**src/rtl/qspi_arb.sv**
```systemverilog
// qspi_arb
// Shares the single QSPI line-transfer engine between three requesters:
// the instruction-cache fill (i), the data-cache writeback/fill (d) and an
// auxiliary line mover (x). The winner's tag, direction and memory select
// are latched. The engine is then held until it reports line completion.
// The winner gets a one-cycle done pulse afterwards.
//
// Ports:
//   clk, reset              clock, synchronous active-high reset
//   rom_enable              QSPI ROM mode enable from execute
//   i_req / i_tag / i_done  icache line fill request, tag, completion pulse
//   d_req / d_write / d_tag / d_done
//                           dcache line transfer request, direction
//                           (1 = writeback), tag, completion pulse
//   x_req / x_write / x_mem / x_tag / x_done
//                           aux line mover request, direction, memory/ROM
//                           select, tag, completion pulse
//   q_req, q_i_d, q_write, q_mem, q_paddr
//                           request and transfer fields presented to qspi
//   q_done                  qspi reports the last nibble of the line
//   busy                    arbiter is not idle
//   owner                   current owner: 0 none, 1 i, 2 d, 3 x
module qspi_arb #(
  parameter int PA          = 22,
  parameter int LINE_LENGTH = 4,
  parameter int X_WAIT_MAX  = 4
) (
  input  logic                              clk,
  input  logic                              reset,
  input  logic                              rom_enable,
  input  logic                              i_req,
  input  logic [PA-$clog2(LINE_LENGTH)-1:0] i_tag,
  output logic                              i_done,
  input  logic                              d_req,
  input  logic                              d_write,
  input  logic [PA-$clog2(LINE_LENGTH)-1:0] d_tag,
  output logic                              d_done,
  input  logic                              x_req,
  input  logic                              x_write,
  input  logic                              x_mem,
  input  logic [PA-$clog2(LINE_LENGTH)-1:0] x_tag,
  output logic                              x_done,
  output logic                              q_req,
  output logic                              q_i_d,
  output logic                              q_write,
  output logic                              q_mem,
  output logic [PA-$clog2(LINE_LENGTH)-1:0] q_paddr,
  input  logic                              q_done,
  output logic                              busy,
  output logic [1:0]                        owner
);

  localparam int XW = $clog2(X_WAIT_MAX + 1);

  localparam logic [1:0] OWN_NONE = 2'd0;
  localparam logic [1:0] OWN_I    = 2'd1;
  localparam logic [1:0] OWN_D    = 2'd2;
  localparam logic [1:0] OWN_X    = 2'd3;

  localparam logic [XW-1:0] X_WAIT_LIMIT = XW'(X_WAIT_MAX);

  typedef enum logic [1:0] {
    IDLE = 2'd0,
    XFER = 2'd1,
    TURN = 2'd2
  } state_t;

  state_t        state;
  logic [XW-1:0] x_wait;
  logic          pair;

  logic [1:0]    grant;
  logic          grant_cont;

  // Winner selection for the current IDLE cycle.
  // A fill that directly follows a dcache writeback keeps the engine with d,
  // so an evict-then-refill pair completes back to back. After that pair
  // rule, an x that has been passed over X_WAIT_MAX times is forced to win.
  // Otherwise d beats i, and i beats x.
  always_comb begin
    grant      = OWN_NONE;
    grant_cont = 1'b0;
    if (pair && d_req && !d_write) begin
      grant      = OWN_D;
      grant_cont = 1'b1;
    end else if (x_req && (x_wait == X_WAIT_LIMIT)) begin
      grant = OWN_X;
    end else if (d_req) begin
      grant = OWN_D;
    end else if (i_req) begin
      grant = OWN_I;
    end else if (x_req) begin
      grant = OWN_X;
    end
  end

  // busy follows the state register directly, so it is glitch-free and
  // lines up with the registered q_req.
  assign busy = (state != IDLE);

  // Arbiter FSM. All qspi-facing fields are registered at grant time. They
  // then stay frozen until the next grant, so qspi sees stable values for
  // the whole line. Request inputs are not looked at during XFER, because
  // qspi cannot abort a line once it has started.
  always_ff @(posedge clk) begin
    if (reset) begin
      state   <= IDLE;
      owner   <= OWN_NONE;
      q_req   <= 1'b0;
      q_i_d   <= 1'b0;
      q_write <= 1'b0;
      q_mem   <= 1'b0;
      q_paddr <= '0;
      i_done  <= 1'b0;
      d_done  <= 1'b0;
      x_done  <= 1'b0;
      x_wait  <= '0;
      pair    <= 1'b0;
    end else begin
      i_done <= 1'b0;
      d_done <= 1'b0;
      x_done <= 1'b0;
      case (state)
        IDLE: begin
          if (grant != OWN_NONE) begin
            state <= XFER;
            owner <= grant;
            q_req <= 1'b1;
            case (grant)
              OWN_I: begin
                q_paddr <= i_tag;
                q_write <= 1'b0;
                q_mem   <= rom_enable;
                q_i_d   <= 1'b1;
              end
              OWN_D: begin
                q_paddr <= d_tag;
                q_write <= d_write;
                q_mem   <= rom_enable && !d_write;
                q_i_d   <= 1'b0;
              end
              default: begin
                q_paddr <= x_tag;
                q_write <= x_write;
                q_mem   <= x_mem;
                q_i_d   <= 1'b0;
              end
            endcase
            // Each time x is passed over while it is asking, it gets one
            // step closer to a forced win.
            if (grant == OWN_X) begin
              x_wait <= '0;
            end else if (x_req && (x_wait != X_WAIT_LIMIT)) begin
              x_wait <= x_wait + 1'b1;
            end
            if (!grant_cont) begin
              pair <= 1'b0;
            end
          end
        end
        XFER: begin
          if (q_done) begin
            state <= TURN;
            q_req <= 1'b0;
            case (owner)
              OWN_I:   i_done <= 1'b1;
              OWN_D:   d_done <= 1'b1;
              OWN_X:   x_done <= 1'b1;
              default: ;
            endcase
          end
        end
        TURN: begin
          // This is the idle gap qspi uses to release chip select. A d
          // writeback arms the pair rule for the following grant.
          pair  <= (owner == OWN_D) && q_write;
          owner <= OWN_NONE;
          state <= IDLE;
        end
        default: begin
          state <= IDLE;
        end
      endcase
    end
  end

endmodule

```
**config.mk**
```make
export PLATFORM = asap7
export DESIGN_NAME = qspi_arb
export DESIGN_NICKNAME = d
export VERILOG_FILES = /design/src/rtl/qspi_arb.sv
export SDC_FILE = /design/constraint.sdc
export NUM_CORES = 1
export LEC_CHECK = 0
export BUFFER_PORTS_ARGS = -buffer_cell BUFx4_ASAP7_75t_R
export CAP_MARGIN = 10
export CELL_PAD_IN_SITES_DETAIL_PLACEMENT = 1
export CELL_PAD_IN_SITES_GLOBAL_PLACEMENT = 1
export CORE_ASPECT_RATIO = 1.75
export CORE_UTILIZATION = 34
export CORNER = BC
export CTS_CLUSTER_SIZE = 14
export DETAILED_ROUTE_END_ITERATION = 7
export GPL_ROUTABILITY_DRIVEN = 0
export PLACE_DENSITY_LB_ADDON = 0.12
export SLEW_MARGIN = 25
export SYNTH_ARGS = -nofsm -noshare
export SYNTH_HDL_FRONTEND = slang
export SYNTH_SLANG_ARGS = --single-unit
```
**constraint.sdc**
```tcl
# times in ps, capacitances in fF
create_clock -name clk -period 180 [get_ports clk]
set_input_delay 18 -clock clk [delete_from_list [all_inputs] [get_ports clk]]
set_output_delay 18 -clock clk [all_outputs]
set_load 2 [all_outputs]
```
==> flow_metrics.tcl, run 1 <==
set metrics [dict create \
    coreArea_um2 88.5 \
    num-fill-cells 635 \
    p_leak_nw 26.4 \
    finalCriticalPeriod_ps 172 \
    ys_ff_latch 35 \
    first_iter_violations 10 \
    insertion_delay_ps 41 \
    cts_tree "built" \
    antenna_left 0 \
    yosys.area_share.simple_pct 17.6 \
    layout.nets 416 \
    grt_util_all_layers_pct 8.18 \
    cp_num_buf_inv 1 \
    yosysWarnings 1 \
    die_y_um 14.6 \
    grt-ovfl-total 0 \
    synthCells 234 \
    fin_tns_setup_ps 0 \
    endpoint_kind "flip-flop" \
    cellPowerDensity_mw_per_mm2 19400 \
    n_antenna_cell 0 \
    worstMarginPinSlew_ps 47.5 \
    cts.sinks 35 \
    grt_pass1_wl_mm 1.36 \
    root_buffer "BUFx4" \
    yosysTopAreaCell "DFFHQNx1" \
    drtPass1Iterations 3 \
    cp_slowest_cell "DFFHQNx1" \
    synth_cell_types 31 \
    viasPerCell 6.03 \
    cts_buffers 5 \
    synth_fa_ha_area_share_pct 0 \
    initial_core_util_pct 34.7 \
    syn_avg_cell_area_um2 0.131 \
    crit_top_cell "OR3x1" \
    dr_total_vias 2647 \
    grt_setup_unrepaired "false" \
    peakVddDrop_mv 4.59 \
    die_w_um 9.19 \
    status "finished clean" \
    setup_violations 0 \
    cp-start-kind "flip-flop" \
    synth_top_area_share_pct 33.2 \
    grt_pass1_vias 2838 \
    cts_max_path_buffers 2 \
    path_max_fanout 7 \
    synth_fp_nets 304 \
    drive_gt1_share_pct 49.6 \
    route.detailed.drc 0 \
    crit_family "simple AND/OR/NAND/NOR gates" \
    worstPathArrival_ps 203 \
    dieArea_um2 134 \
    fmax_ghz 5.81 \
    final_cell_mix "BUFx4, INVx1, DFFHQNx1" \
    ys_seq_area_share_pct 33.2 \
    slew_headroom_pct 85.1 \
    yosys.area_share.xor_xnor_pct 0 \
    finalHoldViolCount 0 \
    synth_comb_area_leader "compound AO/OA/AOI/OAI gates" \
    critical_path.max_stage_delay_ps 40 \
    cp_data_required_time_ps 211 \
    synth_compound_area_share_pct 39.2 \
    wl_per_cell_um 1.97 \
    cp_cell_sequence "AND2x2 -> INVx2 -> OR3x1 -> OR3x1 -> AO21x1 -> AOI21x1" \
    clk_pin_slew_ps 17 \
    hpwl_um 715 \
    setup_ws_ps 7.94 \
    drv_cap 0 \
    hold_path_class "in -> reg" \
    grt_start_max_net_pins 21 \
    layout_commonest_cell "BUFx4" \
    area_delta_synth_final_pct 47.1 \
    fin_crit_sh_pct 95.6 \
    drt-total-wl_um 867 \
    netlist_area_um2 30.7 \
    multi_input_area_um2 17.4 \
    holdWs_ps 1.62 \
    ios 100 \
    htreeDepth 2 \
    slew_viol_final 0 \
    fin_worst_skew_ps 2.40 \
    synthTopCellsByArea "DFFHQNx1, OA221x2, AOI21x1" \
    dp_worst_setup_slack_ps 1.57 \
    rows 46 \
    regArea_um2 10.2 \
    io_buffers 99 \
    critPathKind "reg -> reg" \
]
-- through the flow --
step	instances	cell area, um^2	power [mW]	utilization (%)
floorplan	234	30.7	0.549	-
global placement	429	44.2	0.684	49.9
detailed placement	429	44.2	0.687	49.9
CTS	439	45.2	0.883	51.0
global route	439	45.2	0.902	51.1
finish	439	45.2	0.876	51.1
-- metal layers --
layer	share of wire (%)	wire [um]	track usage, %
M7	0	0	0
M6	0	0	0
M5	9.6	83	4.90
M4	4.3	37	1.92
M3	55	476	19.3
M2	31	270	13.3
-- path summary, 6_finish.rpt --
check | startpoint | to | slack, ps | depth (start not counted)
worst max-delay path | state[1]$_SDFFE_PP0P_ | x_wait[2]$_SDFFE_PP0P_ | 8 | 6
worst max register to register | state[1]$_SDFFE_PP0P_ | x_wait[2]$_SDFFE_PP0P_ | 8 | 6
worst min register to register | owner[1]$_SDFFE_PP0P_ | i_done$_SDFF_PP0_ | 47 | 1
worst min-delay path | i_tag[13] | q_paddr[13]$_SDFFE_PP0P_ | 2 | 2
-- power breakdown --
| group | total (mW) | switching, mW | internal, mW |
|---|---|---|---|
| sequential | 0.356 | 0.0218 | 0.334 |
| clock | 0.201 | 0.100 | 0.100 |
| combinational | 0.319 | 0.140 | 0.179 |
-- kinds of logic (layout without fill, tap and decap cells) --
logic type,count (synthesis),after routing
flip-flops,35,35
AND/OR/NAND/NOR,57,57
buffers and inverters,55,168
AO/OA/AOI/OAI,87,87
-- cell type report --
class	instances	area share [%]
flip-flops and latches	35	22.6
repair buffers	120	27.2
multi-input cells	144	38.5
well taps	92	5.94
clock buffers	8	1.81
inverters	40	3.94
-- registers in the layout (all words and copies together), names as in the netlist, 2 cells and up --
register  flops
state         2
q_paddr      20
x_wait        3
owner         2
-- Yosys cell counts --
cell,number
OR2x2,1
OR4x1,3
INVx1,38
NAND2x1,4
OAI21x1,3
AO32x1,2
OA31x2,1
OA22x2,1
AND2x2,5
AO31x2,1
AO21x1,24
BUFx2,10
BUFx5,1
AND3x1,25
AO221x1,1
NAND2x2,2
NOR2x1,6
BUFx3,2
INVx2,2
AND4x1,2
DFFHQNx1,35
NOR3x1,1
OA221x2,20
AND3x4,1
AND5x1,1
OA21x2,6
AOI21x1,23
AOI211x1,1
OA211x2,4
OR3x1,6
BUFx6f,2
-- what timing repair did --
item / CTS / global route
resized for setup: 0 / 1
endpoints found under the setup margin: 0 / 2
setup buffers: 0 / 0
hold buffers: 2 / 0
endpoints found under the hold margin: 3 / 0
(Power assumes the default switching activity.)
==> run 2, diff against run 1 <==
--- a/config.mk
+++ b/config.mk
@@ -5,16 +5,18 @@
 export SDC_FILE = /design/constraint.sdc
 export NUM_CORES = 1
 export LEC_CHECK = 0
+export ABC_AREA = 1
 export BUFFER_PORTS_ARGS = -buffer_cell BUFx4_ASAP7_75t_R
 export CAP_MARGIN = 10
 export CELL_PAD_IN_SITES_DETAIL_PLACEMENT = 1
 export CELL_PAD_IN_SITES_GLOBAL_PLACEMENT = 1
 export CORE_ASPECT_RATIO = 1.75
-export CORE_UTILIZATION = 34
+export CORE_UTILIZATION = 35
 export CORNER = BC
 export CTS_CLUSTER_SIZE = 14
 export DETAILED_ROUTE_END_ITERATION = 7
 export GPL_ROUTABILITY_DRIVEN = 0
+export HOLD_SLACK_MARGIN = 2.0
 export PLACE_DENSITY_LB_ADDON = 0.12
 export SLEW_MARGIN = 25
 export SYNTH_ARGS = -nofsm -noshare
==> run 2 against run 1 <==
  * The run now ends with negative setup slack unresolved
  * Sequential cell count unchanged
  * Critical endpoint is now q_paddr[8]$_SDFFE_PP0P_
  * Global-route usage decreased by 0.19 points
  * Critical path depth rose by 3
==> flow_metrics.tcl, run 2 <==
set metrics [dict create \
    regMostFlops "q_paddr" \
    first_iter_violations 23 \
    initial_core_util_pct 35.9 \
    finalCriticalPeriod_ps 188 \
    setup_ws_ps -8.03 \
    yosysMostFrequentCell "NOR2x1" \
    hpwl_um 763 \
    cts_buffers 5 \
    drv_cap 0 \
    cp_data_required_time_ps 213 \
    grt_pass1_wl_mm 1.50 \
    cp_slowest_cell "DFFHQNx1" \
    drt-m2-wl_um 291 \
    insertion_delay_ps 42 \
    htreeDepth 2 \
    final_cell_mix "BUFx4, NOR2x1, INVx1" \
    synth_fp_nets 383 \
    grt_util_all_layers_pct 7.98 \
    cts_tree "built" \
    yosysTopAreaCell "DFFHQNx1" \
    rows 49 \
    slew_viol_final 0 \
    fin_worst_skew_ps 2.66 \
    total_power_mw 1.10 \
    fin_tns_setup_ps -154 \
    cts_max_path_buffers 2 \
    synthCells 313 \
    async_reset_ff_share_pct 0 \
    area_delta_synth_final_pct 52.3 \
    setup_violations 27 \
    root_buffer "BUFx4" \
    wl_m3_um 517 \
    layout_commonest_cell "BUFx4" \
    fin_crit_sh_pct 104 \
    synth_ff_type "DFFHQNx1" \
    synth_top_area_share_pct 28.2 \
    slew_headroom_pct 80.7 \
    clk_pin_slew_ps 17 \
    violations "negative setup slack" \
    finalHoldViolCount 0 \
    holdWs_ps 5.11 \
    reg_top3 "q_paddr: 20 flops, x_wait: 3 flops" \
    layout.nets 535 \
    cp_cell_sequence "NAND2x2 -> NOR3x2 -> OAI21x1 -> BUFx3 -> AOI21x1 -> BUFx6f -> BUFx6f -> OAI21x1 -> AOI21x1" \
    finalInstanceArea_um2 55.0 \
    endpoint_kind "flip-flop" \
    wl_m4_um 59 \
    grt-ovfl-total 0 \
    critical_path.max_stage_delay_ps 46 \
    path_max_fanout 5 \
    fmax_ghz 5.32 \
    ys_ff_latch 35 \
    synthTopCellsByCount "NOR2x1, INVx1, DFFHQNx1" \
    synth_cell_types 25 \
    coreArea_um2 101 \
    netlist_area_um2 36.1 \
    drt-total-wl_um 941 \
    syn_avg_cell_area_um2 0.115 \
    route.detailed.drc 0 \
    largest_reg_flops 20 \
    dr_total_vias 3068 \
    io_buffers 99 \
    status "finished, violations left" \
    die_w_um 9.68 \
    grt_pass1_vias 3366 \
    cp-start-kind "flip-flop" \
    viasPerCell 5.44 \
    wl_per_cell_um 1.67 \
    grt_start_max_net_pins 27 \
    yosysWarnings 1 \
    critPathKind "reg -> reg" \
    drive_gt1_share_pct 39.9 \
    num-fill-cells 781 \
    cts.sinks 35 \
    peakVddDrop_mv 5.92 \
    n_antenna_cell 0 \
    hold_path_class "in -> reg" \
    grt_setup_unrepaired "true" \
    die_y_um 15.4 \
    worstMarginPinSlew_ps 61.8 \
    final_util_pct 54.6 \
    dieArea_um2 149 \
    worstPathArrival_ps 221 \
    synthTopCellsByArea "DFFHQNx1, NOR2x1, AOI21x1" \
    p_leak_nw 33.2 \
    ys_seq_area_share_pct 28.2 \
    ios 100 \
    cellPowerDensity_mw_per_mm2 20000 \
    drtPass1Iterations 3 \
    antenna_left 0 \
    place_area_um2 51.4 \
]
run 2: cell types whose count changed in the layout (fill, tap and decap cells not counted), moves of 10 or more:
cell | before | now
NOR2x1 | 6 | 52
NAND2x1 | 4 | 31
OAI21x1 | 3 | 30
AO21x1 | 24 | 1
BUFx2 | 3 | 24
OA221x2 | 20 | 0
NOR3x1 | 1 | 19
BUFx3 | 12 | 23
INVx1 | 38 | 49
BUFx6f | 6 | 16
run 2: metal layers:
layer | GRT usage, % | vias to the layer above | share of wire [%]
M1 | - | 1296 | -
M2 | 13.1 | 1582 | 31
M3 | 18.5 | 126 | 55
M4 | 2.47 | 64 | 6.3
M5 | 4.04 | 0 | 7.7
M6 | 0 | 0 | 0
M7 | 0 | - | 0
run 2: metrics by stage:
step,setup WS (ps),std cells
after floorplan,-16.9,313
after global placement,-7.24,527
after detailed placement,-9.73,527
after CTS,-7.09,558
after global routing,-15.7,564
final,-8.03,564
run 2: worst max-delay path: cells and delay by family, from the launching register on:
kind | cells | cell delay [ps]
buffers and inverters | 3 | 51
and+or+nand+nor | 2 | 28
AOI/OAI and AO/OA | 4 | 51
DFF | 1 | 46
run 2: cell type report:
cell class	count	area [um^2]	share of cell area, %
sequential	35	10.2	18.6
tap	98	2.86	5.19
clock buffer	6	0.948	1.72
multi-input combinational	209	22.3	40.6
timing repair buffer	162	16.2	29.4
clock inverter	2	0.146	0.265
inverter	52	2.32	4.21
run 2: logic make-up after synthesis:
| family | synth area share [%] |
|---|---|
| and+or+nand+nor | 37.5 |
| DFF | 28.2 |
| AOI/OAI and AO/OA | 22.9 |
| xor gates and xnor gates | 0.888 |
| buffers and inverters | 10.5 |
run 2: repair_timing:
item / CTS / global route
gates resized for setup: 0 / 8
gates cloned: 0 / 1
pin swaps: 2 / 2
setup endpoints to repair: 28 / 30
hold endpoints to repair: 27 / 5
hold buffers: 22 / 2
setup buffers: 1 / 3
run 2: path summary, 6_finish.rpt:
path,startpoint,endpoint,slack (ps),depth (start not counted)
setup / recovery,x_wait[0]$_SDFFE_PP0P_,q_paddr[8]$_SDFFE_PP0P_,-8,9
hold / removal,x_mem,q_mem$_SDFFE_PP0P_,5,5
setup reg to reg,x_wait[0]$_SDFFE_PP0P_,q_paddr[8]$_SDFFE_PP0P_,-8,9
hold reg to reg,owner[1]$_SDFFE_PP0P_,i_done$_SDFF_PP0_,39,1
run 2: report_power, final:
part / switching [mW] / total, mW / internal (mW) / leakage [nW]
Clock: 0.112 / 0.258 / 0.146 / 0.935
Combinational: 0.253 / 0.487 / 0.234 / 26.6
Sequential: 0.0116 / 0.353 / 0.342 / 5.64
==> run 3, diff against run 2 <==
--- a/config.mk
+++ b/config.mk
@@ -18,6 +18,7 @@
 export GPL_ROUTABILITY_DRIVEN = 0
 export HOLD_SLACK_MARGIN = 2.0
 export PLACE_DENSITY_LB_ADDON = 0.12
+export SKIP_LAST_GASP = 1
 export SLEW_MARGIN = 25
 export SYNTH_ARGS = -nofsm -noshare
 export SYNTH_HDL_FRONTEND = slang
==> run 3 against run 2 <==
  * The run still ends with negative setup slack unresolved
  * Clock-buffer cell count unchanged
  * Setup slack got worse by 0.30 ps
  * Sequential share of layout area about the same
  * Wire length unchanged
  * Hold slack improved by 0.12 ps
  * Register-to-register slack about the same
  * Clock power about the same
  * Clock skew about the same
  * Via count decreased by 0.29%
  * Critical path type unchanged
  * Critical endpoint unchanged
  * Largest cell class unchanged
==> flow_metrics.tcl, run 3 (synthesized netlist as in run 2, its figures left out) <==
set metrics [dict create \
    cp-start-kind "flip-flop" \
    drtPass1Iterations 3 \
    reg_top3 "q_paddr: 20 flops, x_wait: 3 flops" \
    p_int_mw 0.721 \
    cp_cell_sequence "NAND2x2 -> NOR3x2 -> OAI21x1 -> BUFx3 -> AOI21x1 -> BUFx6f -> BUFx6f -> OAI21x1 -> AOI21x1" \
    root_buffer "BUFx4" \
    crit_family "buffers and inverters" \
    p_comb_share_pct 44.3 \
    die_y_um 15.4 \
    pwr-share-seq_pct 32.2 \
    layout_commonest_cell "BUFx4" \
    cts_buffers 5 \
    finalCriticalPeriod_ps 188 \
    place_inst 527 \
    cts_max_path_buffers 2 \
    insertion_delay_ps 42 \
    fin_worst_skew_ps 2.66 \
    cts.sinks 35 \
    p_sw_share_pct 34.3 \
    regMostFlops "q_paddr" \
    final_util_pct 54.6 \
    die_w_um 9.68 \
    total_power_mw 1.10 \
    status "finished, violations left" \
    setup_ws_ps -8.33 \
    worstPathArrival_ps 221 \
    coreArea_um2 101 \
    slew_headroom_pct 80.9 \
    setup_violations 27 \
    htreeDepth 2 \
    io_buffers 99 \
    critical_path.max_stage_delay_ps 46 \
    hpwl_um 763 \
    grt_util_all_layers_pct 7.98 \
    initial_core_util_pct 35.9 \
    path_max_fanout 5 \
    top_layer_used "M5" \
    grt_start_max_net_pins 27 \
    first_iter_violations 31 \
    cp_num_buf_inv 3 \
    cellPowerDensity_mw_per_mm2 20000 \
    drv_cap 0 \
    worstMarginPinSlew_ps 61.2 \
    layout.cells.non_filler 564 \
    wl_m4_um 60 \
    wl_per_cell_um 1.67 \
    cts_tree "built" \
    clk_pin_slew_ps 17 \
    route.detailed.drc 0 \
    violations "negative setup slack" \
    place_area_um2 51.4 \
    dieArea_um2 149 \
    grt_pass1_vias 3367 \
    cp_slowest_cell "DFFHQNx1" \
    p_leak_nw 33.1 \
    dr_total_vias 3059 \
    critPathKind "reg -> reg" \
    cp_data_required_time_ps 213 \
    grt_setup_unrepaired "true" \
    viasPerCell 5.42 \
    ios 100 \
    p_clk_share_pct 23.5 \
    rows 49 \
    finalInstanceArea_um2 55.0 \
    drt-m2-wl_um 290 \
    peakVddDrop_mv 5.92 \
    drive_gt1_share_pct 39.7 \
    finalHoldViolCount 0 \
    fmax_ghz 5.31 \
    wl_m3_um 518 \
    endpoint_kind "flip-flop" \
    antenna_left 0 \
    final_cell_mix "BUFx4, NOR2x1, INVx1" \
    fin_crit_sh_pct 105 \
    slew_viol_final 0 \
    layout.nets 535 \
    grt_pass1_wl_mm 1.50 \
    power.switching_mw 0.376 \
    n_antenna_cell 0 \
    hold_path_class "in -> reg" \
    drt-total-wl_um 941 \
    area_delta_synth_final_pct 52.1 \
    grt-ovfl-total 0 \
    largest_reg_flops 20 \
]
## run 3: cell types whose count changed in the layout (fill, tap and decap cells not counted)
cell / delta
NAND2x1: +1
NAND2x2: -1
## run 3: worst paths after layout
kind / cells after the start / startpoint / slack, ps / to
hold / removal: 5 / x_mem / 5 / q_mem$_SDFFE_PP0P_
hold reg to reg: 1 / owner[1]$_SDFFE_PP0P_ / 39 / i_done$_SDFF_PP0_
setup reg to reg: 9 / x_wait[0]$_SDFFE_PP0P_ / -8 / q_paddr[8]$_SDFFE_PP0P_
setup / recovery: 9 / x_wait[0]$_SDFFE_PP0P_ / -8 / q_paddr[8]$_SDFFE_PP0P_
## run 3: cell type report
type / instances / area, um^2
clock buffers: 6 / 0.948
flip-flops and latches: 35 / 10.2
multi-input cells: 209 / 22.3
repair buffers: 162 / 16.2
inverters: 52 / 2.32
well taps: 98 / 2.86
fillers: 781 / 45.8
clock inverters: 2 / 0.146
## run 3: tightest hold or removal path, cell delays in order
cell	delay, ps
BUFx4	15
INVx1	6
NAND2x1	7
OAI21x1	6
AOI21x1	6
## run 3: power by group through the flow
stage          combinational [mW]  sequential (mW)  clock (mW)
2_1_floorplan               0.295            0.365           0
5_1_grt                     0.509            0.354       0.271
3_3_place_gp                0.461            0.364           0
6_report                    0.486            0.353       0.258
3_5_place_dp                0.464            0.364           0
4_1_cts                     0.479            0.353       0.263
## run 3: repair_timing
item,CTS,global route
pin swaps,2,2
setup buffers,1,3
setup endpoints to repair,28,30
endpoints found under the hold margin,27,5
gates cloned,0,1
hold buffers,22,2
gates resized for setup,0,7
## run 3: metrics by stage
stage / setup TNS, ps / hold slack [ps] / setup slack (ps)
2_1_floorplan: -426 / 22.8 / -16.9
3_3_place_gp: -156 / 36.1 / -7.24
3_5_place_dp: -219 / 36.4 / -9.73
4_1_cts: -148 / -11.1 / -7.09
5_1_grt: -360 / 3.71 / -15.6
6_report: -164 / 5.22 / -8.33
## run 3: layer usage
layer	global-route usage [%]	up-vias
M4	2.47	64
M3	18.5	121
M6	0	0
M7	0	-
M2	13.1	1578
M5	4.04	0
M1	-	1296
